The PDK used here is ASAP7 with modified .lib files: the timing, capacitance and power values were changed, while the .lef, .gds and wire RC files are unchanged. All results below are for the modified .lib, and differ from what the original PDK gives.

==> src/rtl/seg_bus_decoder_pkg.sv <==
// Shared constants for the seven-segment bus monitor: output codes, glyph table,
// and segment bit positions within one digit field.
package seg_pkg;
  localparam logic [4:0] CODE_BLANK = 5'd16;
  localparam logic [4:0] CODE_DASH  = 5'd17;
  localparam logic [4:0] CODE_BAD   = 5'd31;

  localparam int SEG_A  = 0;
  localparam int SEG_B  = 1;
  localparam int SEG_C  = 2;
  localparam int SEG_D  = 3;
  localparam int SEG_E  = 4;
  localparam int SEG_F  = 5;
  localparam int SEG_G  = 6;
  localparam int SEG_DP = 7;

  // bits g..a, active-low, indexed by hex value
  localparam logic [6:0] GLYPH [16] = '{
    7'h40, 7'h79, 7'h24, 7'h30, 7'h19, 7'h12, 7'h02, 7'h78,
    7'h00, 7'h10, 7'h08, 7'h03, 7'h46, 7'h21, 7'h06, 7'h0E
  };

  typedef enum logic [1:0] {S_WAIT, S_SCAN, S_DONE} state_t;
endpackage

==> src/rtl/seg_bus_decoder_if.sv <==
// Segment bus plus decoded readout; master drives the displays, slave is the monitor.
interface seg_bus_if #(parameter int NUM_DIGITS = 6);
  logic [8*NUM_DIGITS-1:0] HEX;
  logic [5*NUM_DIGITS-1:0] DIGITS;
  logic [NUM_DIGITS-1:0]   DP;
  logic                    VALID;
  logic                    ERR;
  logic                    BUSY;

  modport master (output HEX, input DIGITS, DP, VALID, ERR, BUSY);
  modport slave  (input HEX, output DIGITS, DP, VALID, ERR, BUSY);
endinterface

==> src/rtl/seg_bus_decoder_glyph_decode.sv <==
// Combinational decode of one active-low digit field into a character code and dp flag.
module seg_glyph_decode
  import seg_pkg::*;
(
  input  logic [7:0] pat,
  output logic [4:0] code,
  output logic       dp
);
  logic [6:0] seg7;

  assign seg7 = {pat[SEG_G], pat[SEG_F], pat[SEG_E], pat[SEG_D],
                 pat[SEG_C], pat[SEG_B], pat[SEG_A]};

  always_comb begin
    code = CODE_BAD;
    for (int i = 0; i < 16; i++)
      if (seg7 == GLYPH[i]) code = 5'(i);
    if (seg7 == 7'h7F) code = CODE_BLANK;
    if (seg7 == 7'h3F) code = CODE_DASH;
    dp = ~pat[SEG_DP];
  end
endmodule

==> src/rtl/seg_bus_decoder.sv <==
// Seven-segment bus monitor: synchronises the bus, waits for a stable pattern,
// then scans one digit per cycle through a shared decoder and publishes the result.
module seg_bus_decoder
  import seg_pkg::*;
#(
  parameter int NUM_DIGITS    = 6,
  parameter int STABLE_CYCLES = 16
) (
  input  logic     CLOCK_50,
  input  logic     RESET_N,
  seg_bus_if.slave bus
);
  localparam int CW = $clog2(STABLE_CYCLES) + 1;
  localparam int IW = (NUM_DIGITS > 1) ? $clog2(NUM_DIGITS) : 1;
  localparam logic [CW-1:0] CNT_MAX  = CW'(STABLE_CYCLES - 1);
  localparam logic [IW-1:0] IDX_LAST = IW'(NUM_DIGITS - 1);

  logic [NUM_DIGITS-1:0][7:0] sync1, sync2, snap, last;
  logic [CW-1:0]              cnt;
  logic                       first;
  state_t                     state, state_nxt;
  logic [IW-1:0]              idx, idx_nxt;
  logic [NUM_DIGITS-1:0][4:0] shadow, digits;
  logic [NUM_DIGITS-1:0]      shadow_dp, dp;
  logic                       valid, err;
  logic                       change, scan_en, load_out, bad_any;
  logic [4:0]                 code;
  logic                       gdp;

  assign change = (sync2 != snap);

  seg_glyph_decode u_dec (.pat(snap[idx]), .code(code), .dp(gdp));

  always_comb begin
    bad_any = 1'b0;
    for (int i = 0; i < NUM_DIGITS; i++)
      if (shadow[i] == CODE_BAD) bad_any = 1'b1;
  end

  // A snapshot change overrides every state, including a pending DONE.
  always_comb begin
    state_nxt = state;
    idx_nxt   = idx;
    scan_en   = 1'b0;
    load_out  = 1'b0;
    if (change) begin
      state_nxt = S_WAIT;
    end else begin
      case (state)
        S_WAIT: if (cnt == CNT_MAX && (snap != last || first)) begin
          state_nxt = S_SCAN;
          idx_nxt   = '0;
        end
        S_SCAN: begin
          scan_en = 1'b1;
          if (idx == IDX_LAST) state_nxt = S_DONE;
          else                 idx_nxt   = idx + IW'(1);
        end
        S_DONE: begin
          load_out  = 1'b1;
          state_nxt = S_WAIT;
        end
        default: state_nxt = S_WAIT;
      endcase
    end
  end

  always_ff @(posedge CLOCK_50) begin
    if (!RESET_N) begin
      sync1     <= '1;
      sync2     <= '1;
      snap      <= '1;
      last      <= '1;
      cnt       <= '0;
      first     <= 1'b1;
      state     <= S_WAIT;
      idx       <= '0;
      shadow    <= '0;
      shadow_dp <= '0;
      digits    <= '0;
      dp        <= '0;
      valid     <= 1'b0;
      err       <= 1'b0;
    end else begin
      sync1 <= bus.HEX;
      sync2 <= sync1;
      state <= state_nxt;
      idx   <= idx_nxt;
      valid <= load_out;
      if (change) begin
        snap <= sync2;
        cnt  <= '0;
      end else if (cnt != CNT_MAX) begin
        cnt <= cnt + CW'(1);
      end
      if (scan_en) begin
        shadow[idx]    <= code;
        shadow_dp[idx] <= gdp;
      end
      if (load_out) begin
        digits <= shadow;
        dp     <= shadow_dp;
        err    <= bad_any;
        last   <= snap;
        first  <= 1'b0;
      end
    end
  end

  assign bus.DIGITS = digits;
  assign bus.DP     = dp;
  assign bus.VALID  = valid;
  assign bus.ERR    = err;
  assign bus.BUSY   = (state == S_SCAN);
endmodule

==> src/flat_wrapper.sv <==
// flat-port wrapper written by rule: the top's interface ports become plain ports
module seg_bus_decoder_flat import seg_pkg::*;
#(
  parameter int NUM_DIGITS    = 6,
  parameter int STABLE_CYCLES = 16
)
  (CLOCK_50, RESET_N, bus_HEX, bus_DIGITS, bus_DP, bus_VALID, bus_ERR, bus_BUSY);
  seg_bus_if #(.NUM_DIGITS(NUM_DIGITS)) bus_i ();
  input  logic CLOCK_50;
  input  logic RESET_N;
  input wire logic [$bits(bus_i.HEX)-1:0] bus_HEX;
  output wire logic [$bits(bus_i.DIGITS)-1:0] bus_DIGITS;
  output wire logic [$bits(bus_i.DP)-1:0] bus_DP;
  output wire logic [$bits(bus_i.VALID)-1:0] bus_VALID;
  output wire logic [$bits(bus_i.ERR)-1:0] bus_ERR;
  output wire logic [$bits(bus_i.BUSY)-1:0] bus_BUSY;
  assign bus_i.HEX = bus_HEX;
  assign bus_DIGITS = bus_i.DIGITS;
  assign bus_DP = bus_i.DP;
  assign bus_VALID = bus_i.VALID;
  assign bus_ERR = bus_i.ERR;
  assign bus_BUSY = bus_i.BUSY;
  seg_bus_decoder #(.NUM_DIGITS(NUM_DIGITS), .STABLE_CYCLES(STABLE_CYCLES)) u_core (.CLOCK_50(CLOCK_50), .RESET_N(RESET_N), .bus(bus_i));
endmodule
==> config.mk <==
export PLATFORM = asap7
export DESIGN_NAME = seg_bus_decoder_flat
export DESIGN_NICKNAME = d
export VERILOG_FILES = /design/src/rtl/seg_bus_decoder_pkg.sv /design/src/rtl/seg_bus_decoder_if.sv /design/src/rtl/seg_bus_decoder_glyph_decode.sv /design/src/rtl/seg_bus_decoder.sv /design/src/flat_wrapper.sv
export SDC_FILE = /design/constraint.sdc
export NUM_CORES = 1
export LEC_CHECK = 0
export ABC_CLOCK_PERIOD_IN_PS = 540
export BC_NLDM_LIB_FILES = /design/modified/asap7sc7p5t_AO_RVT_FF_nldm_211120.lib /design/modified/asap7sc7p5t_INVBUF_RVT_FF_nldm_220122.lib /design/modified/asap7sc7p5t_OA_RVT_FF_nldm_211120.lib /design/modified/asap7sc7p5t_SIMPLE_RVT_FF_nldm_211120.lib /design/modified/asap7sc7p5t_SEQ_RVT_FF_nldm_220123.lib
export BUFFER_PORTS_ARGS = -buffer_cell BUFx2_ASAP7_75t_R
export CAP_MARGIN = 20
export CELL_PAD_IN_SITES_DETAIL_PLACEMENT = 1
export CELL_PAD_IN_SITES_GLOBAL_PLACEMENT = 1
export CORE_MARGIN = 3
export CORE_UTILIZATION = 45
export CORNER = BC
export CTS_BUF_LIST = BUFx4_ASAP7_75t_R
export DETAILED_ROUTE_END_ITERATION = 8
export GPL_TIMING_DRIVEN = 1
export PLACE_DENSITY_LB_ADDON = 0.1
export SLEW_MARGIN = 15
export SYNTH_ARGS = -nofsm -noshare
export SYNTH_HDL_FRONTEND = slang
export SYNTH_SLANG_ARGS = --single-unit
==> constraint.sdc <==
# times in ps, capacitances in fF
create_clock -name CLOCK_50 -period 540 [get_ports CLOCK_50]
set_input_delay 135 -clock CLOCK_50 [delete_from_list [all_inputs] [get_ports CLOCK_50]]
set_output_delay 135 -clock CLOCK_50 [all_outputs]
set_load 1 [all_outputs]
==> asap7_excerpts/config.mk <==
# Some lines of asap7/config.mk
# A value set with ?= is a default, which the design's own settings replace.
export DONT_USE_CELLS          = *x1p*_ASAP7* *xp*_ASAP7*
export DONT_USE_CELLS          += SDF* ICG*
export IO_PLACER_H             ?= M4
export IO_PLACER_V             ?= M5
export PLACE_DENSITY ?= 0.60
export MIN_ROUTING_LAYER       ?= M2
export MIN_CLK_ROUTING_LAYER   ?= M4
export MAX_ROUTING_LAYER       ?= M7
==> asap7_excerpts/tech.lef <==
# Some lines of asap7/lef/asap7_tech_1x_201209.lef
LAYER M1
  TYPE ROUTING ;
  DIRECTION VERTICAL ;
  PITCH 0.036 ;
  WIDTH 0.018 ;
END M1
LAYER M2
  TYPE ROUTING ;
  DIRECTION HORIZONTAL ;
  WIDTH 0.018 ;
  PITCH 0.045 0.036 ;
END M2
LAYER M3
  TYPE ROUTING ;
  DIRECTION VERTICAL ;
  PITCH 0.036 ;
  WIDTH 0.018 ;
END M3
LAYER M4
  TYPE ROUTING ;
  DIRECTION HORIZONTAL ;
  PITCH 0.048 ;
  WIDTH 0.024 ;
END M4
LAYER M5
  TYPE ROUTING ;
  DIRECTION VERTICAL ;
  PITCH 0.048 ;
  WIDTH 0.024 ;
END M5
LAYER M6
  TYPE ROUTING ;
  DIRECTION HORIZONTAL ;
  PITCH 0.064 ;
  WIDTH 0.032 ;
END M6
LAYER M7
  TYPE ROUTING ;
  DIRECTION VERTICAL ;
  PITCH 0.064 ;
  WIDTH 0.032 ;
  TYPE ROUTING ;
  DIRECTION VERTICAL ;
END M7
# Some lines of asap7/lef/asap7sc7p5t_28_R_1x_220121a.lef
SITE asap7sc7p5t
  CLASS CORE ;
  SIZE 0.054 BY 0.270 ;
END asap7sc7p5t
==> asap7_excerpts/setRC.tcl <==
# Some lines of asap7/setRC.tcl
# Resistance in kohm and capacitance in fF, per um of wire. Final timing uses extracted values instead.
set_layer_rc -layer M2 -resistance 4.62311E-02 -capacitance 1.84542E-01
set_layer_rc -layer M3 -resistance 3.63251E-02 -capacitance 1.53955E-01
set_layer_rc -layer M4 -resistance 2.03083E-02 -capacitance 1.89434E-01
set_layer_rc -layer M5 -resistance 1.93005E-02 -capacitance 1.71593E-01
set_layer_rc -layer M6 -resistance 1.18619E-02 -capacitance 1.76146E-01
set_layer_rc -layer M7 -resistance 1.25311E-02 -capacitance 1.47030E-01
set_wire_rc -signal -resistance 3.23151E-02 -capacitance 1.73323E-01
set_wire_rc -clock -resistance 5.13971E-02 -capacitance 1.44549E-01
==> asap7_excerpts/modified/cells.lib <==
/* modified .lib (not the original values) */
/* An excerpt, not the whole library; the values are the modified ones that the flow read. It holds,
   for a selection of cell families, the type with the most instances after synthesis of run 1. Some
   cells of the worst setup path after layout of run 1 are included. Some of that path's arcs have
   their delay table, with only the index points near the path's slews and loads. Where several
   tables fit an arc's edges, the slowest sets its delay; tables that set no delay on this path are
   left out. The other tables are samples, cut to their first index points. All files have the units
   and conditions of the first. Everything else is left out. */
/* /design/modified/asap7sc7p5t_AO_RVT_FF_nldm_211120.lib (modified) */
library (asap7sc7p5t_AO_RVT_FF_nldm_211120) {
  delay_model : table_lookup;
  capacitive_load_unit (1,ff);
  leakage_power_unit : "1pW";
  time_unit : "1ps";
  voltage_unit : "1V";
  nom_voltage : 0.77;
  lu_table_template (delay_template_7x7_x1) {
    variable_1 : input_net_transition;
    variable_2 : total_output_net_capacitance;
  }
  cell (AO21x1_ASAP7_75t_R) {
    area : 0.08748;
    leakage_power () {
      value : 103.339;
    }
    pin (Y) {
      direction : output;
      function : "(A1 * A2) + (B)";
      max_capacitance : 46.08;
    }
    pin (A1) {
      direction : input;
      capacitance : 0.892812;
    }
    pin (A2) {
      direction : input;
      capacitance : 0.913209;
    }
    pin (B) {
      direction : input;
      capacitance : 0.913627;
    }
  }
  cell (AO32x1_ASAP7_75t_R) {
    area : 0.11664;
    pin (Y) {
      direction : output;
      function : "(A1 * A2 * A3) + (B1 * B2)";
      max_capacitance : 46.08;
      timing () {
        related_pin : "A2";
        timing_sense : positive_unate;
        timing_type : combinational;
        when : "(A1 * A3 * B1 * !B2)";
        cell_fall (delay_template_7x7_x1) {
          index_1 ("10, 20, 40");
          index_2 ("0.72, 1.44");
          values ( \
            "15.1917, 16.9257", \
            "16.8223, 18.5513", \
            "19.6457, 21.3983" \
          );
        }
      }
    }
    pin (A1) {
      direction : input;
      capacitance : 0.800544;
    }
    pin (A2) {
      direction : input;
      capacitance : 0.676421;
    }
    pin (A3) {
      direction : input;
      capacitance : 0.745125;
    }
    pin (B1) {
      direction : input;
      capacitance : 0.699709;
    }
    pin (B2) {
      direction : input;
      capacitance : 0.638048;
    }
  }
}
/* /design/modified/asap7sc7p5t_INVBUF_RVT_FF_nldm_220122.lib (modified) */
library (asap7sc7p5t_INVBUF_RVT_FF_nldm_211120) {
  lu_table_template (delay_template_7x7_x1) {
    variable_1 : input_net_transition;
    variable_2 : total_output_net_capacitance;
  }
  cell (BUFx2_ASAP7_75t_R) {
    area : 0.0729;
    leakage_power () {
      value : 220.056;
    }
    pin (Y) {
      direction : output;
      function : "A";
      max_capacitance : 92.16;
      timing () {
        related_pin : "A";
        timing_sense : positive_unate;
        timing_type : combinational;
        cell_rise (delay_template_7x7_x1) {
          index_1 ("5, 10, 20");
          index_2 ("1.44, 2.88");
          values ( \
            "8.85477, 10.4506", \
            "9.91875, 11.5105", \
            "11.8043, 13.3861" \
          );
        }
      }
    }
    pin (A) {
      direction : input;
      capacitance : 0.761695;
    }
  }
  cell (INVx1_ASAP7_75t_R) {
    area : 0.04374;
    leakage_power () {
      value : 74.6911;
    }
    pin (Y) {
      direction : output;
      function : "!A";
      max_capacitance : 46.08;
    }
    pin (A) {
      direction : input;
      capacitance : 0.799948;
    }
  }
  cell (INVx3_ASAP7_75t_R) {
    area : 0.0729;
    pin (Y) {
      direction : output;
      function : "!A";
      max_capacitance : 92.16;
      timing () {
        related_pin : "A";
        timing_sense : negative_unate;
        timing_type : combinational;
        cell_fall (delay_template_7x7_x1) {
          index_1 ("40, 80, 160");
          index_2 ("23.04, 46.08");
          values ( \
            "26.0664, 40.2966", \
            "33.9541, 50.889", \
            "44.3304, 66.6421" \
          );
        }
      }
    }
    pin (A) {
      direction : input;
      capacitance : 2.29256;
    }
  }
}
/* /design/modified/asap7sc7p5t_OA_RVT_FF_nldm_211120.lib (modified) */
library (asap7sc7p5t_OA_RVT_FF_nldm_211120) {
  lu_table_template (delay_template_7x7_x1) {
    variable_1 : input_net_transition;
    variable_2 : total_output_net_capacitance;
  }
  cell (OA211x2_ASAP7_75t_R) {
    area : 0.11664;
    leakage_power () {
      value : 284.563;
    }
    pin (Y) {
      direction : output;
      function : "(A1 * B * C) + (A2 * B * C)";
      max_capacitance : 92.16;
    }
    pin (A1) {
      direction : input;
      capacitance : 0.763044;
    }
    pin (A2) {
      direction : input;
      capacitance : 0.804291;
    }
    pin (B) {
      direction : input;
      capacitance : 0.616194;
    }
    pin (C) {
      direction : input;
      capacitance : 0.630638;
    }
  }
  cell (OA21x2_ASAP7_75t_R) {
    area : 0.10206;
    pin (Y) {
      direction : output;
      function : "(A1 * B) + (A2 * B)";
      max_capacitance : 92.16;
      timing () {
        related_pin : "B";
        timing_sense : positive_unate;
        timing_type : combinational;
        when : "(A1 * !A2)";
        cell_fall (delay_template_7x7_x1) {
          index_1 ("5, 10");
          index_2 ("1.44, 2.88, 5.76");
          values ( \
            "7.97926, 9.36365, 11.7469", \
            "9.03757, 10.4227, 12.8109" \
          );
        }
      }
    }
    pin (A1) {
      direction : input;
      capacitance : 0.871883;
    }
    pin (A2) {
      direction : input;
      capacitance : 0.914371;
    }
    pin (B) {
      direction : input;
      capacitance : 0.897213;
    }
  }
}
/* /design/modified/asap7sc7p5t_SIMPLE_RVT_FF_nldm_211120.lib (modified) */
library (asap7sc7p5t_SIMPLE_RVT_FF_nldm_250407) {
  lu_table_template (delay_template_7x7) {
    variable_1 : input_net_transition;
    variable_2 : total_output_net_capacitance;
  }
  power_lut_template (power_template_7x7) {
    variable_1 : input_transition_time;
    variable_2 : total_output_net_capacitance;
  }
  cell (AND2x2_ASAP7_75t_R) {
    area : 0.08748;
    cell_leakage_power : 139.826;
    leakage_power () {
      value : 139.826;
    }
    pin (Y) {
      direction : output;
      function : "(A * B)";
      max_capacitance : 92.16;
    }
    pin (A) {
      direction : input;
      capacitance : 0.706909;
    }
    pin (B) {
      direction : input;
      capacitance : 0.721264;
    }
  }
  cell (AND2x4_ASAP7_75t_R) {
    area : 0.1458;
    pin (Y) {
      direction : output;
      function : "(A * B)";
      max_capacitance : 184.32;
      timing () {
        related_pin : "A";
        timing_sense : positive_unate;
        timing_type : combinational;
        cell_fall (delay_template_7x7) {
          index_1 ("20, 40, 80, 160");
          index_2 ("5.76, 11.52, 23.04, 46.08");
          values ( \
            "17.8479, 21.0209, 26.8118, 38.0585", \
            "22.1751, 25.4141, 31.2575, 42.5019", \
            "28.3524, 31.7133, 37.6262, 48.9014", \
            "37.2722, 40.8908, 46.9366, 58.2318" \
          );
        }
      }
    }
    pin (A) {
      direction : input;
      capacitance : 1.41036;
    }
    pin (B) {
      direction : input;
      capacitance : 1.35912;
    }
  }
  cell (NAND2x1_ASAP7_75t_R) {
    area : 0.08748;
    cell_leakage_power : 179.636;
    leakage_power () {
      value : 179.636;
    }
    pin (Y) {
      direction : output;
      function : "(!A) + (!B)";
      max_capacitance : 46.08;
      timing () {
        related_pin : "A";
        timing_sense : negative_unate;
        timing_type : combinational;
        cell_rise (delay_template_7x7) {
          index_1 ("5, 10");
          index_2 ("0.72, 1.44, 2.88");
          values ( \
            "4.34277, 5.46403, 7.64361", \
            "5.26063, 6.38859, 8.58301" \
          );
        }
      }
      internal_power () {
        related_pin : "B";
        rise_power (power_template_7x7) {
          index_1 ("5, 10");
          index_2 ("0.72, 1.44");
          values ( \
            "0.266762, 0.291657", \
            "0.243302, 0.264902" \
          );
        }
      }
    }
    pin (A) {
      direction : input;
      capacitance : 1.18688;
    }
    pin (B) {
      direction : input;
      capacitance : 1.1886;
    }
  }
  cell (NOR2x1_ASAP7_75t_R) {
    area : 0.08748;
    cell_leakage_power : 74.7728;
    leakage_power () {
      value : 74.7728;
    }
    pin (Y) {
      direction : output;
      function : "(!A * !B)";
      max_capacitance : 46.08;
      timing () {
        related_pin : "A";
        timing_sense : negative_unate;
        timing_type : combinational;
        cell_rise (delay_template_7x7) {
          index_1 ("5, 10, 20");
          index_2 ("0.72, 1.44");
          values ( \
            "4.53052, 5.7919", \
            "5.3443, 6.64594", \
            "6.39271, 7.94462" \
          );
        }
      }
    }
    pin (A) {
      direction : input;
      capacitance : 1.30733;
    }
    pin (B) {
      direction : input;
      capacitance : 1.32503;
    }
  }
  cell (OR2x2_ASAP7_75t_R) {
    area : 0.08748;
    cell_leakage_power : 206.122;
    leakage_power () {
      value : 206.122;
    }
    pin (Y) {
      direction : output;
      function : "(A) + (B)";
      max_capacitance : 92.16;
    }
    pin (A) {
      direction : input;
      capacitance : 0.746355;
    }
    pin (B) {
      direction : input;
      capacitance : 0.743655;
    }
  }
  cell (OR3x1_ASAP7_75t_R) {
    area : 0.08748;
    pin (Y) {
      direction : output;
      function : "(A) + (B) + (C)";
      max_capacitance : 46.08;
      timing () {
        related_pin : "A";
        timing_sense : positive_unate;
        timing_type : combinational;
        cell_fall (delay_template_7x7) {
          index_1 ("40, 80");
          index_2 ("1.44, 2.88");
          values ( \
            "25.3801, 29.1815", \
            "31.1883, 35.0168" \
          );
        }
      }
    }
    pin (A) {
      direction : input;
      capacitance : 0.849804;
    }
    pin (B) {
      direction : input;
      capacitance : 0.797143;
    }
    pin (C) {
      direction : input;
      capacitance : 0.840148;
    }
  }
  cell (XNOR2x2_ASAP7_75t_R) {
    area : 0.16038;
    cell_leakage_power : 375.107;
    leakage_power () {
      value : 375.107;
    }
    pin (Y) {
      direction : output;
      function : "(A * B) + (!A * !B)";
      max_capacitance : 92.16;
      timing () {
        related_pin : "A";
        timing_sense : non_unate;
        timing_type : combinational;
        cell_rise (delay_template_7x7) {
          index_1 ("5, 10, 20");
          index_2 ("1.44, 2.88");
          values ( \
            "11.4044, 12.6515", \
            "12.0399, 13.2899", \
            "13.1521, 14.4005" \
          );
        }
      }
      internal_power () {
        related_pin : "B";
        rise_power (power_template_7x7) {
          index_1 ("5, 10, 20");
          index_2 ("1.44, 2.88, 5.76");
          values ( \
            "1.88345, 1.91318, 1.9384", \
            "1.86546, 1.8934, 1.92017", \
            "1.85455, 1.88306, 1.91007" \
          );
        }
      }
    }
    pin (A) {
      direction : input;
      capacitance : 1.40691;
    }
    pin (B) {
      direction : input;
      capacitance : 1.31864;
    }
  }
}
/* /design/modified/asap7sc7p5t_SEQ_RVT_FF_nldm_220123.lib (modified) */
library (asap7sc7p5t_SEQ_RVT_FF_nldm_220123) {
  lu_table_template (delay_template_7x7) {
    variable_1 : input_net_transition;
    variable_2 : total_output_net_capacitance;
  }
  power_lut_template (passive_power_template_7x1) {
    variable_1 : input_transition_time;
  }
  cell (DFFHQNx1_ASAP7_75t_R) {
    area : 0.2916;
    leakage_power () {
      value : 268.242;
    }
    pin (QN) {
      direction : output;
      function : "IQN";
      max_capacitance : 46.08;
      timing () {
        related_pin : "CLK";
        timing_sense : non_unate;
        timing_type : rising_edge;
        cell_rise (delay_template_7x7) {
          index_1 ("5, 10, 20");
          index_2 ("23.04, 46.08");
          values ( \
            "78.4113, 126.65", \
            "79.6604, 127.89", \
            "81.72, 129.958" \
          );
        }
      }
    }
    pin (CLK) {
      direction : input;
      capacitance : 0.52201;
      internal_power () {
        when : "(!D * !QN)";
        fall_power (passive_power_template_7x1) {
          index_1 ("5, 10");
          values ( \
            "0.795632, 0.78921" \
          );
        }
      }
    }
    pin (D) {
      direction : input;
      capacitance : 0.62135;
    }
    ff (IQN,IQNN) {
      clocked_on : "CLK";
      next_state : "!D";
    }
  }
}
(results with the modified .lib)
* Use of the excerpt's cells after synthesis of run 1 *
cells by type
  cell                           count  area (µm²)
  DFFHQNx1                       277    80.773
  NAND2x1                        258    22.570
  INVx1                          115    5.030
  OA211x2                        64     7.465
  AO21x1                         60     5.249
  OR2x2                          57     4.986
  XNOR2x2                        47     7.538
  BUFx2                          46     3.353
  AND2x2                         36     3.149
  AO32x1                         24     2.799
  OA21x2                         18     1.837
  NOR2x1                         12     1.050
  OR3x1                          11     0.962
  AND2x4                         2      0.292
  INVx3                          2      0.146
  types not in the excerpt (34)  192    24.407
  total                          1221   171.607

* Worst setup path after layout of run 1, arc by arc *
With extracted wires. A load is pins plus wire; the timer also models wire resistance, so a delay can differ from the table's value at that load.

start of the path
  kind = reg-to-reg
  launch clock arrival = 49.8 ps

arc by arc
  cell      arc        edge in and out  input wire delay (ps)  input slew (ps)  output load (fF)  arc delay (ps)
  DFFHQNx1  CLK -> QN  rise -> rise     0.0                    11.0             30.41             92.6
  INVx3     A -> Y     rise -> fall     1.9                    156.6            23.53             40.1
  AND2x4    A -> Y     fall -> fall     7.3                    67.0             13.42             30.2
  AO221x1   B2 -> Y    fall -> fall     0.7                    18.9             10.42             33.7
  OR3x1     A -> Y     fall -> fall     1.6                    42.6             2.87              29.4
  OA33x2    B1 -> Y    fall -> fall     0.3                    17.6             1.91              18.6
  OA21x2    B -> Y     fall -> fall     0.2                    8.7              1.65              8.9
  AO221x1   B2 -> Y    fall -> fall     0.1                    5.6              5.77              23.5
  AO32x1    A2 -> Y    fall -> fall     1.4                    25.1             0.73              17.5

end of the path
  data arrival time = 357.9 ps
  required time = 585.5 ps
  setup slack = 227.5 ps

(results with the modified .lib)
==> impl_metrics.tcl, run 1 <==
set metrics [dict create \
    drt-initial-drc-count 231 \
    ant_nets 0 \
    period_minus_slack_ps 312 \
    wl_per_cell_um 2.44 \
    required_ps 585 \
    fp.dieArea_um2 652 \
    grt_busiest_layer "M2" \
    synth_fa_ha_area_frac 0 \
    grt_util_m4 0.0255 \
    path_class "register to register" \
    clk_latency_ps 51 \
    route.m4.wl_um 286 \
    ys_types 49 \
    globalRoutem3Util 0.131 \
    p_total_uw 1670 \
    first_pass_iters 4 \
    reg2reg_to "u_core.shadow[10]" \
    cts_tree "built" \
    cts_buffers 38 \
    p_leak_uw 0.256 \
    synth.area.top_cells "DFFHQNx1 (47%), NAND2x1 (13%), XNOR2x2 (4.4%)" \
    synth-seq-cells 277 \
    syn_nets 1271 \
    ctsHoldBuffers 0 \
    worst_ep_arrival_time_ps 358 \
    synthArstFlopShare 0 \
    grt_pass1_vias 9904 \
    io_buffers 88 \
    rsz0062_at_grt "no" \
    syn_area_um2 172 \
    nets 1341 \
    area_growth_pct 7.15 \
    grt_pass1_wl_um 5370 \
    status "completed" \
    hold_viol 0 \
    ir_drop_mv 2.04 \
    synth_comb_area_leader "simple AND/OR/NAND/NOR gates" \
    clk_pin_slew_ps 11 \
    synth_top_area_share 0.471 \
    rrSetupSlack_ps 228 \
    wirelength_m2_um 1430 \
    wirelength_um 3560 \
    endpoint "u_core.shadow[10]" \
    drv_cap 0 \
    critPathCaptureType "register" \
    multiInputGateArea_um2 79.9 \
    cts_resized 0 \
    grt_max_degree 102 \
    tns_ps 0 \
    hpwl_um 2650 \
    crit_fanout 27 \
    rr_worst_depth 8 \
    synth_top_cell_by_area "DFFHQNx1" \
    worstHoldPathCells 1 \
    synth_flop_cell "DFFHQNx1" \
    vias_per_cell 7.07 \
    die_y_um 25.5 \
    cts_buffer_depth 3 \
    cts_num_sinks 277 \
    cts-root-buf "BUFx4" \
    yosysMostFrequentCell "DFFHQNx1" \
    fin_crit_sh 0.579 \
    startpoint "u_core.idx[0]" \
    critPathLaunchType "register" \
    hp-class "register to register" \
    yosys.area_share.simple 0.241 \
    ioPinCount 89 \
    setup_violations 0 \
    r2r_start "u_core.idx[0]" \
    gr-usage-m2 0.140 \
    die_x_um 25.5 \
    syn_inst 1221 \
    fillerInstances 2419 \
    gp_congestion 0.576 \
    skew_ps 4.09 \
    drc_errors 0 \
    num_vias 10300 \
    htreeDepth 2 \
    grt_overflow 0 \
    num_rows 71 \
    synth_commonest_cells "DFFHQNx1 (277), NAND2x1 (258), INVx1 (115), OA211x2 (64), AO21x1 (60)" \
    drive_gt1_frac 0.323 \
    track_usage 0.0648 \
    slew_headroom 0.199 \
    register_area_um2 80.8 \
    synth_xor_area_frac 0.0674 \
    yosysSeqAreaShare 0.471 \
    slew_viol_final 0 \
    synth_compound_area_frac 0.156 \
    antenna_cells 0 \
    fmax_mhz 3200 \
    route.m3.wl_um 1720 \
    powerDensity_nw_per_um2 9060 \
    tightest_slew_ps 256 \
    avgSynthCellArea_um2 0.141 \
    core_area_um2 374 \
    cts_setup_buffers 0 \
    yosys_warnings 1 \
    start_util 0.459 \
]
## logic make-up after synthesis
logic type	Yosys count
AOI/OAI and AO/OA	232
xor gates and xnor gates	72
buffers and inverters	185
DFF	277
and+or+nand+nor	455
## routing by layer
| metal | share of wire | vias to the layer above |
|---|---|---|
| M7 | 0 | - |
| M6 | 0 | 0 |
| M5 | 0.033 | 0 |
| M4 | 0.080 | 92 |
| M3 | 0.48 | 338 |
| M2 | 0.40 | 5668 |
| M1 | - | 4203 |
## area by class of cell
cell class,instances,share of cell area
Inverter,118,0.0285
Clock buffer,56,0.0311
Clock inverter,7,0.00174
Sequential cell,277,0.439
Tap cell,142,0.0225
Multi-Input combinational cell,759,0.434
Timing Repair Buffer,97,0.0426
## through the flow
step / hold WS, ps / std cells / instance area, um^2 / utilization / worst slack [ps]
4_1_cts: 20.5 / 1455 / 183 / 0.491 / 232
6_report: 20.1 / 1456 / 184 / 0.492 / 228
2_1_floorplan: 22.7 / 1221 / 172 / - / 318
5_1_grt: 21.0 / 1456 / 184 / 0.492 / 219
3_3_place_gp: 22.8 / 1391 / 177 / 0.474 / 232
3_5_place_dp: 22.9 / 1392 / 177 / 0.475 / 231
## placed cells by master (no fill, tap or decap), types with 8 or more instances in the layout
master,instances
OAI22x1,10
XNOR2x2,47
OR5x1,8
OR4x1,19
BUFx2,87
BUFx4,56
AO21x1,60
NOR2x1,12
AO22x1,9
XOR2x2,24
NAND2x1,258
OR3x1,11
OA211x2,64
OA21x2,18
AND4x1,18
OAI21x1,10
AND3x1,18
OR2x2,57
DFFHQNx1,277
AND2x2,36
AO221x1,14
AO32x1,24
INVx1,120
## worst min-delay path by stage
| stage | from | end | slack [ps] |
|---|---|---|---|
| floorplan | u_core.sync1[0] | u_core.sync2[0] | 23 |
| global placement | u_core.sync1[32] | u_core.sync2[32] | 23 |
| detailed placement | u_core.sync1[40] | u_core.sync2[40] | 23 |
| CTS | u_core.sync1[44] | u_core.sync2[44] | 20 |
| global route | u_core.sync1[44] | u_core.sync2[44] | 21 |
| finish | u_core.sync1[44] | u_core.sync2[44] | 20 |
## power breakdown
part           leakage (uW)  switching, uW  internal (uW)
logic                 0.175           44.4           68.3
clock network        0.0111            271            406
registers            0.0694           17.8            859
total                 0.256            333           1330
## sequential cells by signal, indices dropped and copies added (netlist names)
register,cells
u_core.bus.ERR,1
u_core.sync1,48
u_core.snap,48
u_core.state,2
u_core.first,1
u_core.shadow,30
u_core.cnt,5
u_core.bus.DP,6
u_core.bus.VALID,1
u_core.bus.DIGITS,30
u_core.sync2,48
u_core.shadow_dp,6
u_core.last,48
u_core.idx,3
## critical path, cell delays in order (launching register included)
cell,delay (ps)
DFFHQNx1,93
INVx3,40
AND2x4,30
AO221x1,34
OR3x1,29
OA33x2,19
OA21x2,9
AO221x1,24
AO32x1,18
Note: power is estimated with default switching activity, not from simulation.
==> inputs of run 2 (changes only) <==
ABC_CLOCK_PERIOD_IN_PS = 250   (was 540)
clock period = 250 ps   (was 540 ps; I/O delays follow)
(results with the modified .lib)
==> run 2 against run 1 <==
  * Register-to-register slack lost 220 ps
  * Critical path depth up 1
  * Worst setup slack worse by 220 ps
  * Die area did not move
  * Count of clock-buffer cells in the layout decreased by 5
  * Flip-flop and latch count stayed put
  * Cell count up 2.2%
  * Via count is 2.4% higher
  * Final area is 1.5% higher
  * Clock power is 110% higher
  * Combinational power grew 120%
  * Global-route usage up 0.32 points
  * Largest cell class unchanged
  * Highest routed layer unchanged
==> impl_metrics.tcl, run 2 (synthesized netlist as in run 1, its figures left out) <==
set metrics [dict create \
    status "completed" \
    critPathLaunchType "register" \
    hp-start "u_core.sync1[27]" \
    endpoint "u_core.last[30]" \
    period_minus_slack_ps 242 \
    fin_util 0.499 \
    rrSetupSlack_ps 8 \
    fp.dieArea_um2 652 \
    hpwl_um 2840 \
    crit_slowest_cell "DFFHQNx1" \
    vias_per_cell 7.09 \
    path_class "register to register" \
    register_area_um2 80.8 \
    powerDensity_nw_per_um2 19100 \
    pwr-share-seq 0.531 \
    ctsHoldBuffers 0 \
    track_usage 0.0680 \
    p_switching_uw 737 \
    ioPinCount 89 \
    tightest_slew_ps 159 \
    drive_gt1_frac 0.337 \
    r2r_start "u_core.snap[21]" \
    power_frac_clock 0.398 \
    tns_ps 0 \
    fmax_mhz 4130 \
    grt_pass1_vias 10000 \
    skew_ps 4.25 \
    crit_top_cell "BUFx6f" \
    start_util 0.459 \
    num_vias 10600 \
    io_buffers 88 \
    slowest_delay_ps 48 \
    layout_commonest_cell "DFFHQNx1" \
    htreeDepth 2 \
    worst_ep_arrival_time_ps 288 \
    hold_viol 0 \
    startpoint "u_core.snap[21]" \
    drc_errors 0 \
    path_buf_inv 2 \
    clk_pin_slew_ps 11 \
    p_int_uw 2820 \
    die_y_um 25.5 \
    first_pass_iters 4 \
    comb_power_share 0.071 \
    num_rows 71 \
    critPathCaptureType "register" \
    cts_buffers 38 \
    slew_viol_final 0 \
    slew_headroom 0.503 \
    crit_fanout 20 \
    ir_drop_mv 5.57 \
    rsz0062_at_grt "no" \
    sw_frac_of_total 0.207 \
    wirelength_um 3720 \
    worst-path-stages 9 \
    grt_overflow 0 \
    cts_setup_buffers 0 \
    gp_congestion 0.604 \
    drt-initial-drc-count 246 \
    area_growth_pct 8.73 \
    hold_slack_ps 20.8 \
    cts_resized 0 \
    final_cell_mix "DFFHQNx1 (277), NAND2x1 (258), INVx1 (122), BUFx2 (87), OA211x2 (64)" \
    grt_pass1_wl_um 5590 \
    nets 1371 \
    reg2reg_to "u_core.last[30]" \
    setup_violations 0 \
    wl_per_cell_um 2.50 \
    multiInputGateArea_um2 79.9 \
    cp_top_family "simple AND/OR/NAND/NOR gates" \
    drv_cap 0 \
    ant_nets 0 \
    required_ps 295 \
    fin_ws_ps 7.67 \
    cp_cell_sequence "XNOR2x2 > AND4x1 > AND5x1 > AND4x2 > AND3x4 > BUFx6f > BUFx6f > NAND2x1 > AO21x1" \
    cts-root-buf "BUFx4" \
    fin_crit_sh 0.969 \
    hp-class "register to register" \
    core_area_um2 374 \
    fillerInstances 2390 \
    antenna_cells 0 \
    cts_tree "built" \
    rr_worst_depth 9 \
    grt_max_degree 65 \
    die_x_um 25.5 \
    clk_latency_ps 51 \
    p_total_uw 3560 \
    cts_num_sinks 277 \
    pre_cts_slack_ps 15.1 \
    p_leak_uw 0.265 \
    cts_buffer_depth 3 \
]
-- run 2: changes by cell type in the layout (fill, tap and decap cells not counted) --
cell	previous run	this run
BUFx8	1	0
BUFx6f	3	8
BUFx4	56	51
INVx3	2	3
BUFx3	5	31
INVx1	120	122
INVx2	3	7
-- run 2: how the worst min path moves through the flow --
stage / endpoint / cells after the start
2_1_floorplan: u_core.sync2[0] / 1
3_3_place_gp: u_core.sync2[9] / 1
3_5_place_dp: u_core.sync2[33] / 1
4_1_cts: u_core.sync1[34] / 2
5_1_grt: u_core.sync1[31] / 2
6_report: u_core.sync2[27] / 1
-- run 2: power groups by stage --
stage | Combinational [uW] | Sequential (uW) | Clock (uW)
after floorplan | 205 | 1940 | 0
after global placement | 254 | 1940 | 0
after detailed placement | 254 | 1940 | 0
after CTS | 254 | 1890 | 1430
after global routing | 262 | 1890 | 1490
final | 254 | 1890 | 1410
-- run 2: stage by stage --
step | cells | cell area (um^2)
floorplan | 1221 | 172
global placement | 1423 | 181
detailed placement | 1423 | 181
CTS | 1488 | 187
global route | 1488 | 187
finish | 1488 | 187
-- run 2: metal layers --
metal / up-vias / wire [um] / GRT usage
M1: 4265 / - / -
M2: 5808 / 1510 / 0.148
M3: 387 / 1780 / 0.138
M4: 91 / 301 / 0.0253
M5: 0 / 129 / 0.0192
M6: 0 / 0 / 0
M7: - / 0 / 0
-- run 2: area by class of cell --
cell class,count,area share
Multi-Input combinational cell,759,0.428
Sequential cell,277,0.433
Tap cell,142,0.0222
Clock inverter,14,0.00383
Clock buffer,51,0.0279
Inverter,118,0.0281
Timing Repair Buffer,127,0.0571
